File: config.mk
export PLATFORM = ihp-sg13g2
export DESIGN_NAME = btn_debounce
export DESIGN_NICKNAME = d
export VERILOG_FILES = /design/src/rtl/btn_debounce.sv
export SDC_FILE = /design/constraint.sdc
export NUM_CORES = 1
export LEC_CHECK = 0
export BUFFER_PORTS_ARGS = -buffer_cell sg13g2_buf_2
export CORE_UTILIZATION = 56
export DETAILED_ROUTE_END_ITERATION = 7
export PLACE_DENSITY = 0.93
export SLEW_MARGIN = 20
export SYNTH_ARGS = -nofsm -noshare
export SYNTH_HDL_FRONTEND = slang
export SYNTH_SLANG_ARGS = --single-unit
File: constraint.sdc
create_clock -name clk -period 2.6 [get_ports clk]
set_clock_uncertainty 0.2 [all_clocks]
set_input_delay 0.26 -clock clk [delete_from_list [all_inputs] [get_ports clk]]
set_output_delay 0.26 -clock clk [all_outputs]
set_load 0.005 [all_outputs]
File: src/rtl/btn_debounce.sv
// btn_debounce
//   Debounces N raw buttons. Inputs are double-flopped into the clk domain.
//   A sample tick is taken from the rising edge of clkdiv[TICK_BIT]. A new
//   level is accepted only after it has been seen on STABLE_CNT consecutive
//   ticks. All outputs are registered.
// Ports
//   clk         : system clock
//   rst         : asynchronous, active-high reset
//   clkdiv      : free-running 32-bit counter bus from the clock divider
//   btn_in      : raw asynchronous button inputs [N-1:0]
//   btn_level   : debounced level per button
//   btn_press   : 1-clk pulse on an accepted 0->1 transition
//   btn_release : 1-clk pulse on an accepted 1->0 transition
module btn_debounce #(
  parameter int N          = 4,
  parameter int TICK_BIT   = 17,
  parameter int STABLE_CNT = 4
) (
  input  logic          clk,
  input  logic          rst,
  input  logic [31:0]   clkdiv,
  input  logic [N-1:0]  btn_in,
  output logic [N-1:0]  btn_level,
  output logic [N-1:0]  btn_press,
  output logic [N-1:0]  btn_release
);

  localparam int CW = $clog2(STABLE_CNT + 1);
  localparam logic [CW-1:0] LAST = CW'(STABLE_CNT - 1);

  typedef enum logic [1:0] {
    LO     = 2'b00,
    WAIT_H = 2'b01,
    HI     = 2'b10,
    WAIT_L = 2'b11
  } state_t;

  logic [N-1:0]  r_s1;
  logic [N-1:0]  r_s2;
  logic          r_tick_q;
  logic          w_tick;
  logic          w_unused_div;

  state_t        r_state     [N];
  state_t        w_state_nxt [N];
  logic [CW-1:0] r_cnt       [N];
  logic [CW-1:0] w_cnt_nxt   [N];
  logic [N-1:0]  w_level_nxt;
  logic [N-1:0]  w_press_nxt;
  logic [N-1:0]  w_release_nxt;

  // Only the selected bit matters; the rest of the bus is deliberately ignored.
  assign w_unused_div = ^clkdiv;

  // Rising edge of the selected divider bit; its falling edge (including the
  // 32-bit wrap) produces no tick.
  assign w_tick = clkdiv[TICK_BIT] & ~r_tick_q;

  always_ff @(posedge clk or posedge rst) begin
    if (rst) begin
      r_s1     <= '0;
      r_s2     <= '0;
      r_tick_q <= 1'b0;
    end else begin
      r_s1     <= btn_in;
      r_s2     <= r_s1;
      r_tick_q <= clkdiv[TICK_BIT];
    end
  end

  // State register (FSM state, counters and registered outputs)
  always_ff @(posedge clk or posedge rst) begin
    if (rst) begin
      for (int unsigned i = 0; i < N; i++) begin
        r_state[i] <= LO;
        r_cnt[i]   <= '0;
      end
      btn_level   <= '0;
      btn_press   <= '0;
      btn_release <= '0;
    end else begin
      for (int unsigned i = 0; i < N; i++) begin
        r_state[i] <= w_state_nxt[i];
        r_cnt[i]   <= w_cnt_nxt[i];
      end
      btn_level   <= w_level_nxt;
      btn_press   <= w_press_nxt;
      btn_release <= w_release_nxt;
    end
  end

  // Next-state logic
  always_comb begin
    for (int unsigned i = 0; i < N; i++) begin
      w_state_nxt[i] = r_state[i];
      w_cnt_nxt[i]   = r_cnt[i];
      if (w_tick) begin
        case (r_state[i])
          LO: begin
            if (r_s2[i]) begin
              w_state_nxt[i] = WAIT_H;
              w_cnt_nxt[i]   = CW'(1);
            end
          end
          WAIT_H: begin
            if (!r_s2[i]) begin
              w_state_nxt[i] = LO;
              w_cnt_nxt[i]   = '0;
            end else if (r_cnt[i] == LAST) begin
              w_state_nxt[i] = HI;
              w_cnt_nxt[i]   = '0;
            end else begin
              w_cnt_nxt[i]   = r_cnt[i] + CW'(1);
            end
          end
          HI: begin
            if (!r_s2[i]) begin
              w_state_nxt[i] = WAIT_L;
              w_cnt_nxt[i]   = CW'(1);
            end
          end
          WAIT_L: begin
            if (r_s2[i]) begin
              w_state_nxt[i] = HI;
              w_cnt_nxt[i]   = '0;
            end else if (r_cnt[i] == LAST) begin
              w_state_nxt[i] = LO;
              w_cnt_nxt[i]   = '0;
            end else begin
              w_cnt_nxt[i]   = r_cnt[i] + CW'(1);
            end
          end
          default: begin
            w_state_nxt[i] = LO;
            w_cnt_nxt[i]   = '0;
          end
        endcase
      end
    end
  end

  // Output logic: next values of the registered outputs
  always_comb begin
    w_level_nxt   = btn_level;
    w_press_nxt   = '0;
    w_release_nxt = '0;
    for (int unsigned i = 0; i < N; i++) begin
      if (w_tick) begin
        if (r_state[i] == WAIT_H && r_s2[i] && r_cnt[i] == LAST) begin
          w_level_nxt[i] = 1'b1;
          w_press_nxt[i] = 1'b1;
        end
        if (r_state[i] == WAIT_L && !r_s2[i] && r_cnt[i] == LAST) begin
          w_level_nxt[i]   = 1'b0;
          w_release_nxt[i] = 1'b1;
        end
      end
    end
  end

endmodule

==> qor.yml, run 1 <==
outcome: "complete, no violations"
h-tree-depth: 3
grt_pass1_vias: 1216
critPathArrivalTime_ns: 1.50
wl_metal3_mm: 1.82
synth_fp_nets: 199
layout_commonest_cell: "dfrbpq_1"
drc: 0
synth_cell_types: 21
wl_per_cell_um: 22.5
finalCritPeriodShare_pct: 61.9
avgSynthCellArea_sq_um: 19.2
postCtsResizedCells: 0
antenna_left: 0
cts_buffers: 9
tap_cells: 0
hp-class: "reg -> reg"
max_slew.worst_pin.slew_ns: 0.302
yosysWarningCount: 1
dr.pass1.iters: 4
r2r_end: "btn_level[0]$_DFFE_PP0P_"
wirelength_metal2_mm: 2.73
drv_cap: 0
grt_pass1_wl_mm: 7.47
die_area_sq_um: 11900
yosysSeqAreaShare_pct: 65.1
synth_cells: 161
post-dp-hpwl_mm: 3.48
hold_buffers: 7
leakage_nw: 131
setup.worst_path.end_class: "flop"
vias: 1213
ir_drop_v: 0.00275
drt_wl_total_mm: 4.68
dp.cells: 185
cp-endpoint: "btn_level[0]$_DFFE_PP0P_"
n_fill_cell: 245
routabilityCongestion: 0.467
cellPowerDensity_nw_per_um2: 447
area_growth_pct: 15.8
r2r_setup_slack_ns: 1.22
fin_tns_setup_ns: 0
pin_count: 50
n_antenna_cell: 0
maxSlewHeadroom_pct: 88.0
utilization_pct: 67.3
clock-sinks: 41
cp-start-kind: "input pin"
hold_viol: 0
clkLatencyLatePin_ns: 0.22
multi_input_area_sq_um: 971
min_period_ns: 1.61
dr_wl_metal4_um: 134
cp_data_required_time_ns: 2.49
clockBufferDepth: 2
start_util_pct: 58.1
grt_antenna_before_repair: 0
cts_tree: "built"
drv_fanout: 0
critPathLaunch: "clkdiv[17]"
fin_area_sq_um: 3570
grt_overflow: 0
rr_startpoint: "r_tick_q$_DFF_PP0_"
rr_worst_depth: 5
grt.total_usage_pct: 5.71
drv_slew: 0
fmax_ghz: 0.621
rows: 19
die_w_um: 109
clk_pin_slew_worst_paths_ns: 0.04
worstSetupPathType: "in -> reg"
core_sq_um: 5310
placedInstanceArea_sq_um: 3290
rsz0062_at_grt: "false"
setup_viol: 0
die_y_um: 109
portBuffers: 18
instances_no_fill: 208
final_cell_mix: "41 x dfrbpq_1, 23 x inv_1, 19 x nand2_1, 18 x buf_2, 17 x o21ai_1"
layout-drive-gt1-share_pct: 13.9
cts_setup_buffers: 0
via_per_inst: 5.83
cts-root-buf: "buf_4"
seq_area_sq_um: 2010
dr.first_iter.drc_count: 44
power_mw: 1.60
final_nets: 241
syn_area_sq_um: 3080
critPathMaxFanout: 8
grt_max_degree: 9
ys_ff_latch: 41
-- critical path, stage by stage --
cell	delay, ns
dlygate4sd3_1	0.35
buf_2	0.08
nand2b_2	0.11
buf_1	0.18
nor4_2	0.30
a21oi_1	0.13
o21ai_1	0.10
-- cells in the mapped netlist --
| cell | number | area, sq um |
|---|---|---|
| nand2b_2 | 1 | 14.5 |
| nor4_2 | 1 | 21.8 |
| or3_1 | 3 | 38.1 |
| buf_2 | 2 | 18.1 |
| a21o_1 | 4 | 50.8 |
| a22oi_1 | 4 | 43.4 |
| and3_1 | 1 | 12.7 |
| o21ai_1 | 17 | 154 |
| mux2_1 | 2 | 36.3 |
| nor3_1 | 3 | 27.2 |
| a21oi_1 | 9 | 81.6 |
| nand2_1 | 19 | 138 |
| xor2_1 | 4 | 58.1 |
| nor2b_1 | 7 | 63.5 |
| inv_1 | 16 | 87.1 |
| dfrbpq_1 | 41 | 2010 |
| nand2b_1 | 5 | 45.4 |
| and2_1 | 7 | 63.5 |
| nor2_1 | 8 | 58.1 |
| nand3_1 | 4 | 36.3 |
| or2_1 | 3 | 27.2 |
-- per-stage QoR --
| stage | setup slack [ns] | hold slack (ns) |
|---|---|---|
| finish | 0.991 | 0.00256 |
| global placement | 1.19 | -0.0143 |
| global route | 0.931 | 0.00476 |
| detailed placement | 1.15 | -0.0158 |
| floorplan | 1.22 | -0.0164 |
| CTS | 1.01 | 0.00226 |
-- where the power goes --
part / switching, mW / total [mW] / internal [mW]
combinational: 0.128 / 0.229 / 0.101
sequential: 0.0863 / 1.09 / 1.01
clock: 0.141 / 0.276 / 0.135
total: 0.355 / 1.60 / 1.24
-- layer usage --
layer   GRT usage, %  vias up  part of all wire, %
Metal5             0        -                    0
Metal4             0        0                  2.9
Metal3          7.43       31                   39
Metal2          16.7      532                   58
Metal1             -      650                    -
-- sequential cells by signal, summed over array words and instances (netlist names) --
signal / cells
btn_release: 4
r_cnt: 12
r_state: 8
r_s2: 4
btn_level: 4
r_tick_q: 1
r_s1: 4
btn_press: 4
-- final cells by class --
class,count,share of cell area (%)
Multi-Input combinational cell,102,27.2
Inverter,16,2.44
Timing Repair Buffer,33,9.40
Clock inverter,7,1.07
Clock buffer,9,3.66
Sequential cell,41,56.2
-- worst min path at each step --
stage,startpoint,to,slack (ns),cells past startpoint
2_1_floorplan,r_s1[0]$_DFF_PP0_,r_s2[0]$_DFF_PP0_,-0.02,0
3_3_place_gp,r_s1[2]$_DFF_PP0_,r_s2[2]$_DFF_PP0_,-0.01,0
3_5_place_dp,r_s1[1]$_DFF_PP0_,r_s2[1]$_DFF_PP0_,-0.02,0
4_1_cts,r_s1[2]$_DFF_PP0_,r_s2[2]$_DFF_PP0_,0.002,0
5_1_grt,r_s1[2]$_DFF_PP0_,r_s2[2]$_DFF_PP0_,0.005,0
6_report,r_s1[2]$_DFF_PP0_,r_s2[2]$_DFF_PP0_,0.003,0
-- logic make-up after synthesis --
group,count (synthesis),share of synthesized area [%]
DFF,41,65.1
muxes,2,1.18
AOI/OAI and AO/OA,34,10.7
xor gates and xnor gates,4,1.88
buffers and inverters,18,3.41
and+or+nand+nor,62,17.7
Note: power is estimated with default switching activity, not from simulation.
==> run 2, diff against run 1 <==
--- a/config.mk
+++ b/config.mk
@@ -5,10 +5,11 @@
 export SDC_FILE = /design/constraint.sdc
 export NUM_CORES = 1
 export LEC_CHECK = 0
+export ABC_AREA = 1
 export BUFFER_PORTS_ARGS = -buffer_cell sg13g2_buf_2
-export CORE_UTILIZATION = 56
+export CORE_UTILIZATION = 53
 export DETAILED_ROUTE_END_ITERATION = 7
-export PLACE_DENSITY = 0.93
+export PLACE_DENSITY = 0.88
 export SLEW_MARGIN = 20
 export SYNTH_ARGS = -nofsm -noshare
 export SYNTH_HDL_FRONTEND = slang
==> constraint.sdc (replaced) <==
create_clock -name clk -period 1.6 [get_ports clk]
set_clock_uncertainty 0.2 [all_clocks]
set_input_delay 0.16 -clock clk [delete_from_list [all_inputs] [get_ports clk]]
set_output_delay 0.16 -clock clk [all_outputs]
set_load 0.005 [all_outputs]
==> qor.yml, run 2 <==
hp-class: "reg -> reg"
start_util_pct: 56.0
ys.flop_type: "dfrbpq_1"
clk_pin_slew_worst_paths_ns: 0.04
n_fill_cell: 314
setup_viol: 0
yosys.area.top_type: "dfrbpq_1"
hold_buffers: 8
wl_per_cell_um: 16.6
cp_data_required_time_ns: 1.50
cellPowerDensity_nw_per_um2: 722
area_growth_pct: 15.2
worstSetupPathType: "in -> reg"
vias: 1296
synth_top_area_share_pct: 59.9
combPwrFrac_pct: 18.7
p_seq_share_pct: 65.4
portBuffers: 18
r2r_end: "btn_level[3]$_DFFE_PP0P_"
n_antenna_cell: 0
drv_fanout: 0
hold_end: "r_s2[1]$_DFF_PP0_"
grt.total_usage_pct: 5.03
syn_area_sq_um: 3350
leakage_nw: 152
pin_count: 50
finalCritPeriodShare_pct: 78.4
clkPwrFrac_pct: 15.9
max_slew.worst_pin.slew_ns: 0.194
ir_drop_v: 0.00883
dr.first_iter.drc_count: 59
via_per_inst: 5.14
yosys-top-cells-count: "58 x nand2_1, 41 x dfrbpq_1, 22 x inv_1, 17 x a21oi_1, 12 x nor2_1"
critPathArrivalTime_ns: 1.15
grt_overflow: 0
core_sq_um: 5990
grt_antenna_before_repair: 0
largest_reg_flops: 12
hold_depth: 0
yosys-top-cells-area: "dfrbpq_1 60%, nand2_1 13%, a21oi_1 4.6%, inv_1 3.6%, nor2b_1 2.7%"
setup.worst_path.end_class: "flop"
clockBufferDepth: 2
rsz0062_at_grt: "false"
clock-sinks: 41
r2r_setup_slack_ns: 0.51
drv_slew: 0
failed_checks: "negative hold slack"
regMostFlops: "r_cnt"
power_mw: 2.79
rr_worst_depth: 6
die_y_um: 115
swShare_pct: 23.1
hold-worst-slack_ns: -0.000745
clkLatencyLatePin_ns: 0.22
cp-start-kind: "input pin"
outcome: "complete, but fails checks"
reg_top3: "r_cnt: 12 flops, r_state: 8 flops"
grt_pass1_vias: 1300
avgSynthCellArea_sq_um: 16.7
die_w_um: 115
rows: 20
placedInstanceArea_sq_um: 3560
grt_max_degree: 9
cts_tree: "built"
drt_wl_total_mm: 4.17
hp-start: "r_s1[1]$_DFF_PP0_"
final_cell_mix: "58 x nand2_1, 41 x dfrbpq_1, 29 x inv_1, 20 x buf_2, 17 x a21oi_1"
yosysSeqAreaShare_pct: 59.9
ys_ff_latch: 41
p_int_mw: 2.14
yosysMostFrequentCell: "nand2_1"
critPathMaxFanout: 8
die_area_sq_um: 13100
synth_fp_nets: 239
yosysWarningCount: 1
fmax_ghz: 0.797
rr_startpoint: "r_tick_q$_DFF_PP0_"
cts_buffers: 9
hold_viol: 1
drv_cap: 0
postCtsResizedCells: 0
routabilityCongestion: 0.455
min_period_ns: 1.25
cts-root-buf: "buf_4"
fin_tns_setup_ns: 0
antenna_left: 0
fin_area_sq_um: 3860
post-dp-hpwl_mm: 3.13
p_switching_mw: 0.645
final_nets: 285
cts_setup_buffers: 0
maxSlewHeadroom_pct: 92.2
tap_cells: 0
drc: 0
layout-drive-gt1-share_pct: 16.7
synth_cell_types: 21
grt_pass1_wl_mm: 7.21
layout_commonest_cell: "nand2_1"
synth_cells: 201
dr.pass1.iters: 4
h-tree-depth: 3
-- run 2: changes by cell type in the layout (fill, tap and decap cells not counted), moves of 4 or more --
cell | previous run | this run
a22oi_1 | 4 | 0
a21oi_1 | 9 | 17
inv_1 | 23 | 29
xnor2_1 | 0 | 4
nand2_1 | 19 | 58
and2_1 | 7 | 1
a21o_1 | 4 | 0
nor2_2 | 0 | 4
nand2b_1 | 5 | 1
nand3_1 | 4 | 8
o21ai_1 | 17 | 3
nor2_1 | 8 | 12
-- run 2: stage by stage --
step                hold WS [ns]  std cells  utilization (%)  worst slack [ns]
finish                 -0.000745        252             64.5             0.345
global route             0.00946        252             64.5             0.282
CTS                      0.00188        252             64.5             0.331
detailed placement       -0.0131        228             59.5             0.473
global placement         -0.0147        228             59.5             0.495
floorplan                -0.0164        201                -             0.318
-- run 2: cells by family (layout without fill, tap and decap cells) --
kind of cell / after synthesis / in the layout / synth area share (%)
DFF: 41 / 41 / 59.9
AOI/OAI and AO/OA: 20 / 20 / 5.41
buffers and inverters: 27 / 78 / 5.47
and+or+nand+nor: 105 / 105 / 25.8
xor gates and xnor gates: 8 / 8 / 3.46
-- run 2: layout make-up --
| type | instances | area, sq um | area share, % |
|---|---|---|---|
| sequential | 41 | 2010 | 52.0 |
| multi-input combinational | 133 | 1160 | 30.1 |
| timing repair buffer | 37 | 377 | 9.77 |
| inverter | 25 | 145 | 3.76 |
| clock buffer | 9 | 131 | 3.38 |
| clock inverter | 7 | 38.1 | 0.987 |
-- run 2: power by group through the flow --
stage | sequential (mW) | clock [mW] | combinational, mW
2_1_floorplan | 1.81 | 0 | 0.402
3_3_place_gp | 1.83 | 0 | 0.492
3_5_place_dp | 1.84 | 0 | 0.513
4_1_cts | 1.82 | 0.457 | 0.525
5_1_grt | 1.85 | 0.507 | 0.600
6_report | 1.82 | 0.443 | 0.522
-- run 2: worst max-delay path: stages --
cell,delay [ns]
dlygate4sd3_1,0.35
buf_2,0.08
nand2_2,0.05
buf_1,0.17
nor2_2,0.13
nand3_1,0.13
a21oi_1,0.08
-- run 2: worst max path at each step --
stage | slack [ns] | endpoint | startpoint | cells after the start
2_1_floorplan | 0.32 | btn_level[0]$_DFFE_PP0P_ | rst | 1
3_3_place_gp | 0.50 | btn_level[1]$_DFFE_PP0P_ | clkdiv[17] | 7
3_5_place_dp | 0.47 | btn_level[3]$_DFFE_PP0P_ | clkdiv[17] | 6
4_1_cts | 0.33 | btn_level[3]$_DFFE_PP0P_ | clkdiv[17] | 7
5_1_grt | 0.28 | btn_level[1]$_DFFE_PP0P_ | clkdiv[17] | 8
6_report | 0.35 | btn_level[3]$_DFFE_PP0P_ | clkdiv[17] | 7
-- run 2: per-layer routing --
| layer | wire [um] | global-route usage (%) | vias to the layer above | share of wire, % |
|---|---|---|---|---|
| Metal4 | 46 | 0 | 0 | 1.1 |
| Metal1 | - | - | 756 | - |
| Metal2 | 2560 | 13.8 | 533 | 61 |
| Metal5 | 0 | 0 | - | 0 |
| Metal3 | 1570 | 7.09 | 7 | 38 |
==> run 3, diff against run 2 <==
--- a/config.mk
+++ b/config.mk
@@ -5,11 +5,11 @@
 export SDC_FILE = /design/constraint.sdc
 export NUM_CORES = 1
 export LEC_CHECK = 0
-export ABC_AREA = 1
+export ABC_AREA = 0
 export BUFFER_PORTS_ARGS = -buffer_cell sg13g2_buf_2
-export CORE_UTILIZATION = 53
+export CORE_UTILIZATION = 47
 export DETAILED_ROUTE_END_ITERATION = 7
-export PLACE_DENSITY = 0.88
+export PLACE_DENSITY = 0.84
 export SLEW_MARGIN = 20
 export SYNTH_ARGS = -nofsm -noshare
 export SYNTH_HDL_FRONTEND = slang
==> constraint.sdc (replaced) <==
create_clock -name clk -period 1.1 [get_ports clk]
set_clock_uncertainty 0.2 [all_clocks]
set_input_delay 0.11 -clock clk [delete_from_list [all_inputs] [get_ports clk]]
set_output_delay 0.11 -clock clk [all_outputs]
set_load 0.005 [all_outputs]
==> qor.yml, run 3 (synthesis gave the netlist of run 1 again) <==
critPathArrivalTime_ns: 1.04
hp-class: "in -> reg"
grt_pass1_vias: 1203
grt_pass1_wl_mm: 6.42
area_growth_pct: 21.5
core_sq_um: 6400
cts_tree: "built"
cp_num_buf_inv: 1
clock-sinks: 41
final_nets: 259
hold_viol: 3
multi_input_area_sq_um: 994
vias: 1208
drv_cap: 0
failed_checks: "negative hold slack, negative setup slack"
largest_reg_flops: 12
drv_fanout: 0
dr.first_iter.drc_count: 40
dr_wl_metal4_um: 34
n_antenna_cell: 0
setup_slack_ns: -0.0495
rows: 21
hold_buffers: 7
finalCritPeriodShare_pct: 105
post-dp-hpwl_mm: 2.83
n_fill_cell: 308
final_cell_mix: "41 x dfrbpq_1, 26 x buf_2, 22 x inv_1, 18 x nand2_1"
wirelength_metal2_mm: 2.26
cts-root-buf: "buf_4"
clockBufferDepth: 2
start_util_pct: 48.2
crit_family: "simple AND/OR/NAND/NOR gates"
wl_per_cell_um: 17.4
worstSetupPathType: "reg -> reg"
cellPowerDensity_nw_per_um2: 1010
drc: 0
cts_buffers: 9
drv_slew: 0
ir_drop_v: 0.00399
tap_cells: 0
cp-start-kind: "flop"
grt.total_usage_pct: 4.36
clkLatencyLatePin_ns: 0.22
grt_overflow: 0
critPathMaxFanout: 4
maxSlewHeadroom_pct: 91.9
h-tree-depth: 3
dr.pass1.iters: 4
seq_area_sq_um: 2010
reg_top3: "r_cnt: 12 flops, r_state: 8 flops"
cp_data_required_time_ns: 0.99
pin_count: 50
grt_antenna_before_repair: 0
antenna_left: 0
grt_max_degree: 9
min_period_ns: 1.15
placedInstanceArea_sq_um: 3390
portBuffers: 18
die_w_um: 116
regMostFlops: "r_cnt"
wl_metal3_mm: 1.63
leakage_nw: 193
max_slew.worst_pin.slew_ns: 0.203
fmax_ghz: 0.870
slowest_stage: "dfrbpq_1"
setup.worst_path.end_class: "flop"
worstPathCellList: "nand2b_2 > buf_4 > or3_1 > or2_1 > a22oi_1"
power_mw: 3.78
clk_pin_slew_worst_paths_ns: 0.04
die_y_um: 116
pre_cts_ws_ns: -0.0277
fin_area_sq_um: 3750
drt_wl_total_mm: 3.93
layout-drive-gt1-share_pct: 19.5
rsz0062_at_grt: "true"
slowest_delay_ns: 0.18
routabilityCongestion: 0.459
via_per_inst: 5.35
hold-worst-slack_ns: -0.210
die_area_sq_um: 13500
layout_commonest_cell: "dfrbpq_1"
outcome: "complete, but fails checks"
setup_viol: 5
[run 3: cell count changes in the layout (fill, tap and decap cells not counted), moves of 6 or more]
| cell | delta |
|---|---|
| a21oi_1 | -9 |
| and2_1 | +6 |
| buf_1 | +8 |
| buf_2 | +6 |
| inv_1 | -7 |
| nand2_1 | -40 |
| nor2_1 | -6 |
| o21ai_1 | +14 |
[run 3: layout make-up]
| class | count | share of cell area, % |
|---|---|---|
| Multi-Input combinational cell | 102 | 26.5 |
| Inverter | 16 | 2.37 |
| Clock buffer | 9 | 3.49 |
| Timing Repair Buffer | 51 | 13.0 |
| Clock inverter | 7 | 1.02 |
| Sequential cell | 41 | 53.6 |
[run 3: timing repair]
action,in CTS,in global routing
gates resized for setup,0,7
endpoints found under the hold margin,11,2
setup buffers,1,4
setup endpoints to repair,6,16
pin swaps,2,7
[run 3: through the flow]
step | util, % | std cells | hold WS (ns) | setup TNS [ns]
after floorplan | - | 161 | -0.0578 | 0
after global placement | 53.0 | 198 | -0.0154 | -0.0133
after detailed placement | 53.0 | 198 | -0.0158 | -0.0415
after CTS | 57.6 | 222 | -0.222 | -0.0559
after global routing | 58.6 | 226 | -0.240 | -0.923
final | 58.6 | 226 | -0.210 | -0.112
[run 3: worst reg2reg max path: stages (launching register included)]
cell      delay (ns)
dfrbpq_1        0.18
nand2b_2        0.14
buf_4           0.10
or3_1           0.16
or2_1           0.14
a22oi_1         0.09
[run 3: path summary, 6_finish.rpt]
path | start | to | slack, ns | cells after the start
worst max-delay path | r_tick_q$_DFF_PP0_ | btn_level[3]$_DFFE_PP0P_ | -0.05 | 5
worst min-delay path | clkdiv[17] | r_tick_q$_DFF_PP0_ | -0.21 | 1
worst max register to register | r_tick_q$_DFF_PP0_ | btn_level[3]$_DFFE_PP0P_ | -0.05 | 5
worst min register to register | r_s1[3]$_DFF_PP0_ | r_s2[3]$_DFF_PP0_ | 0 | 0
max in group asynchronous | rst | btn_level[0]$_DFFE_PP0P_ | 0.09 | 5
min in group asynchronous | rst | r_state[4]$_DFFE_PP0P_ | 0.32 | 3
[run 3: per-layer routing]
| layer | GRT usage (%) | part of all wire (%) |
|---|---|---|
| Metal4 | 0 | 0.86 |
| Metal5 | 0 | 0.33 |
| Metal3 | 6.95 | 41 |
| Metal2 | 11.0 | 57 |
[run 3: where the power goes]
| part | total [mW] | internal (mW) | switching [mW] |
|---|---|---|---|
| logic | 0.603 | 0.282 | 0.321 |
| registers | 2.53 | 2.38 | 0.157 |
| clock network | 0.646 | 0.319 | 0.327 |
| total | 3.78 | 2.98 | 0.804 |
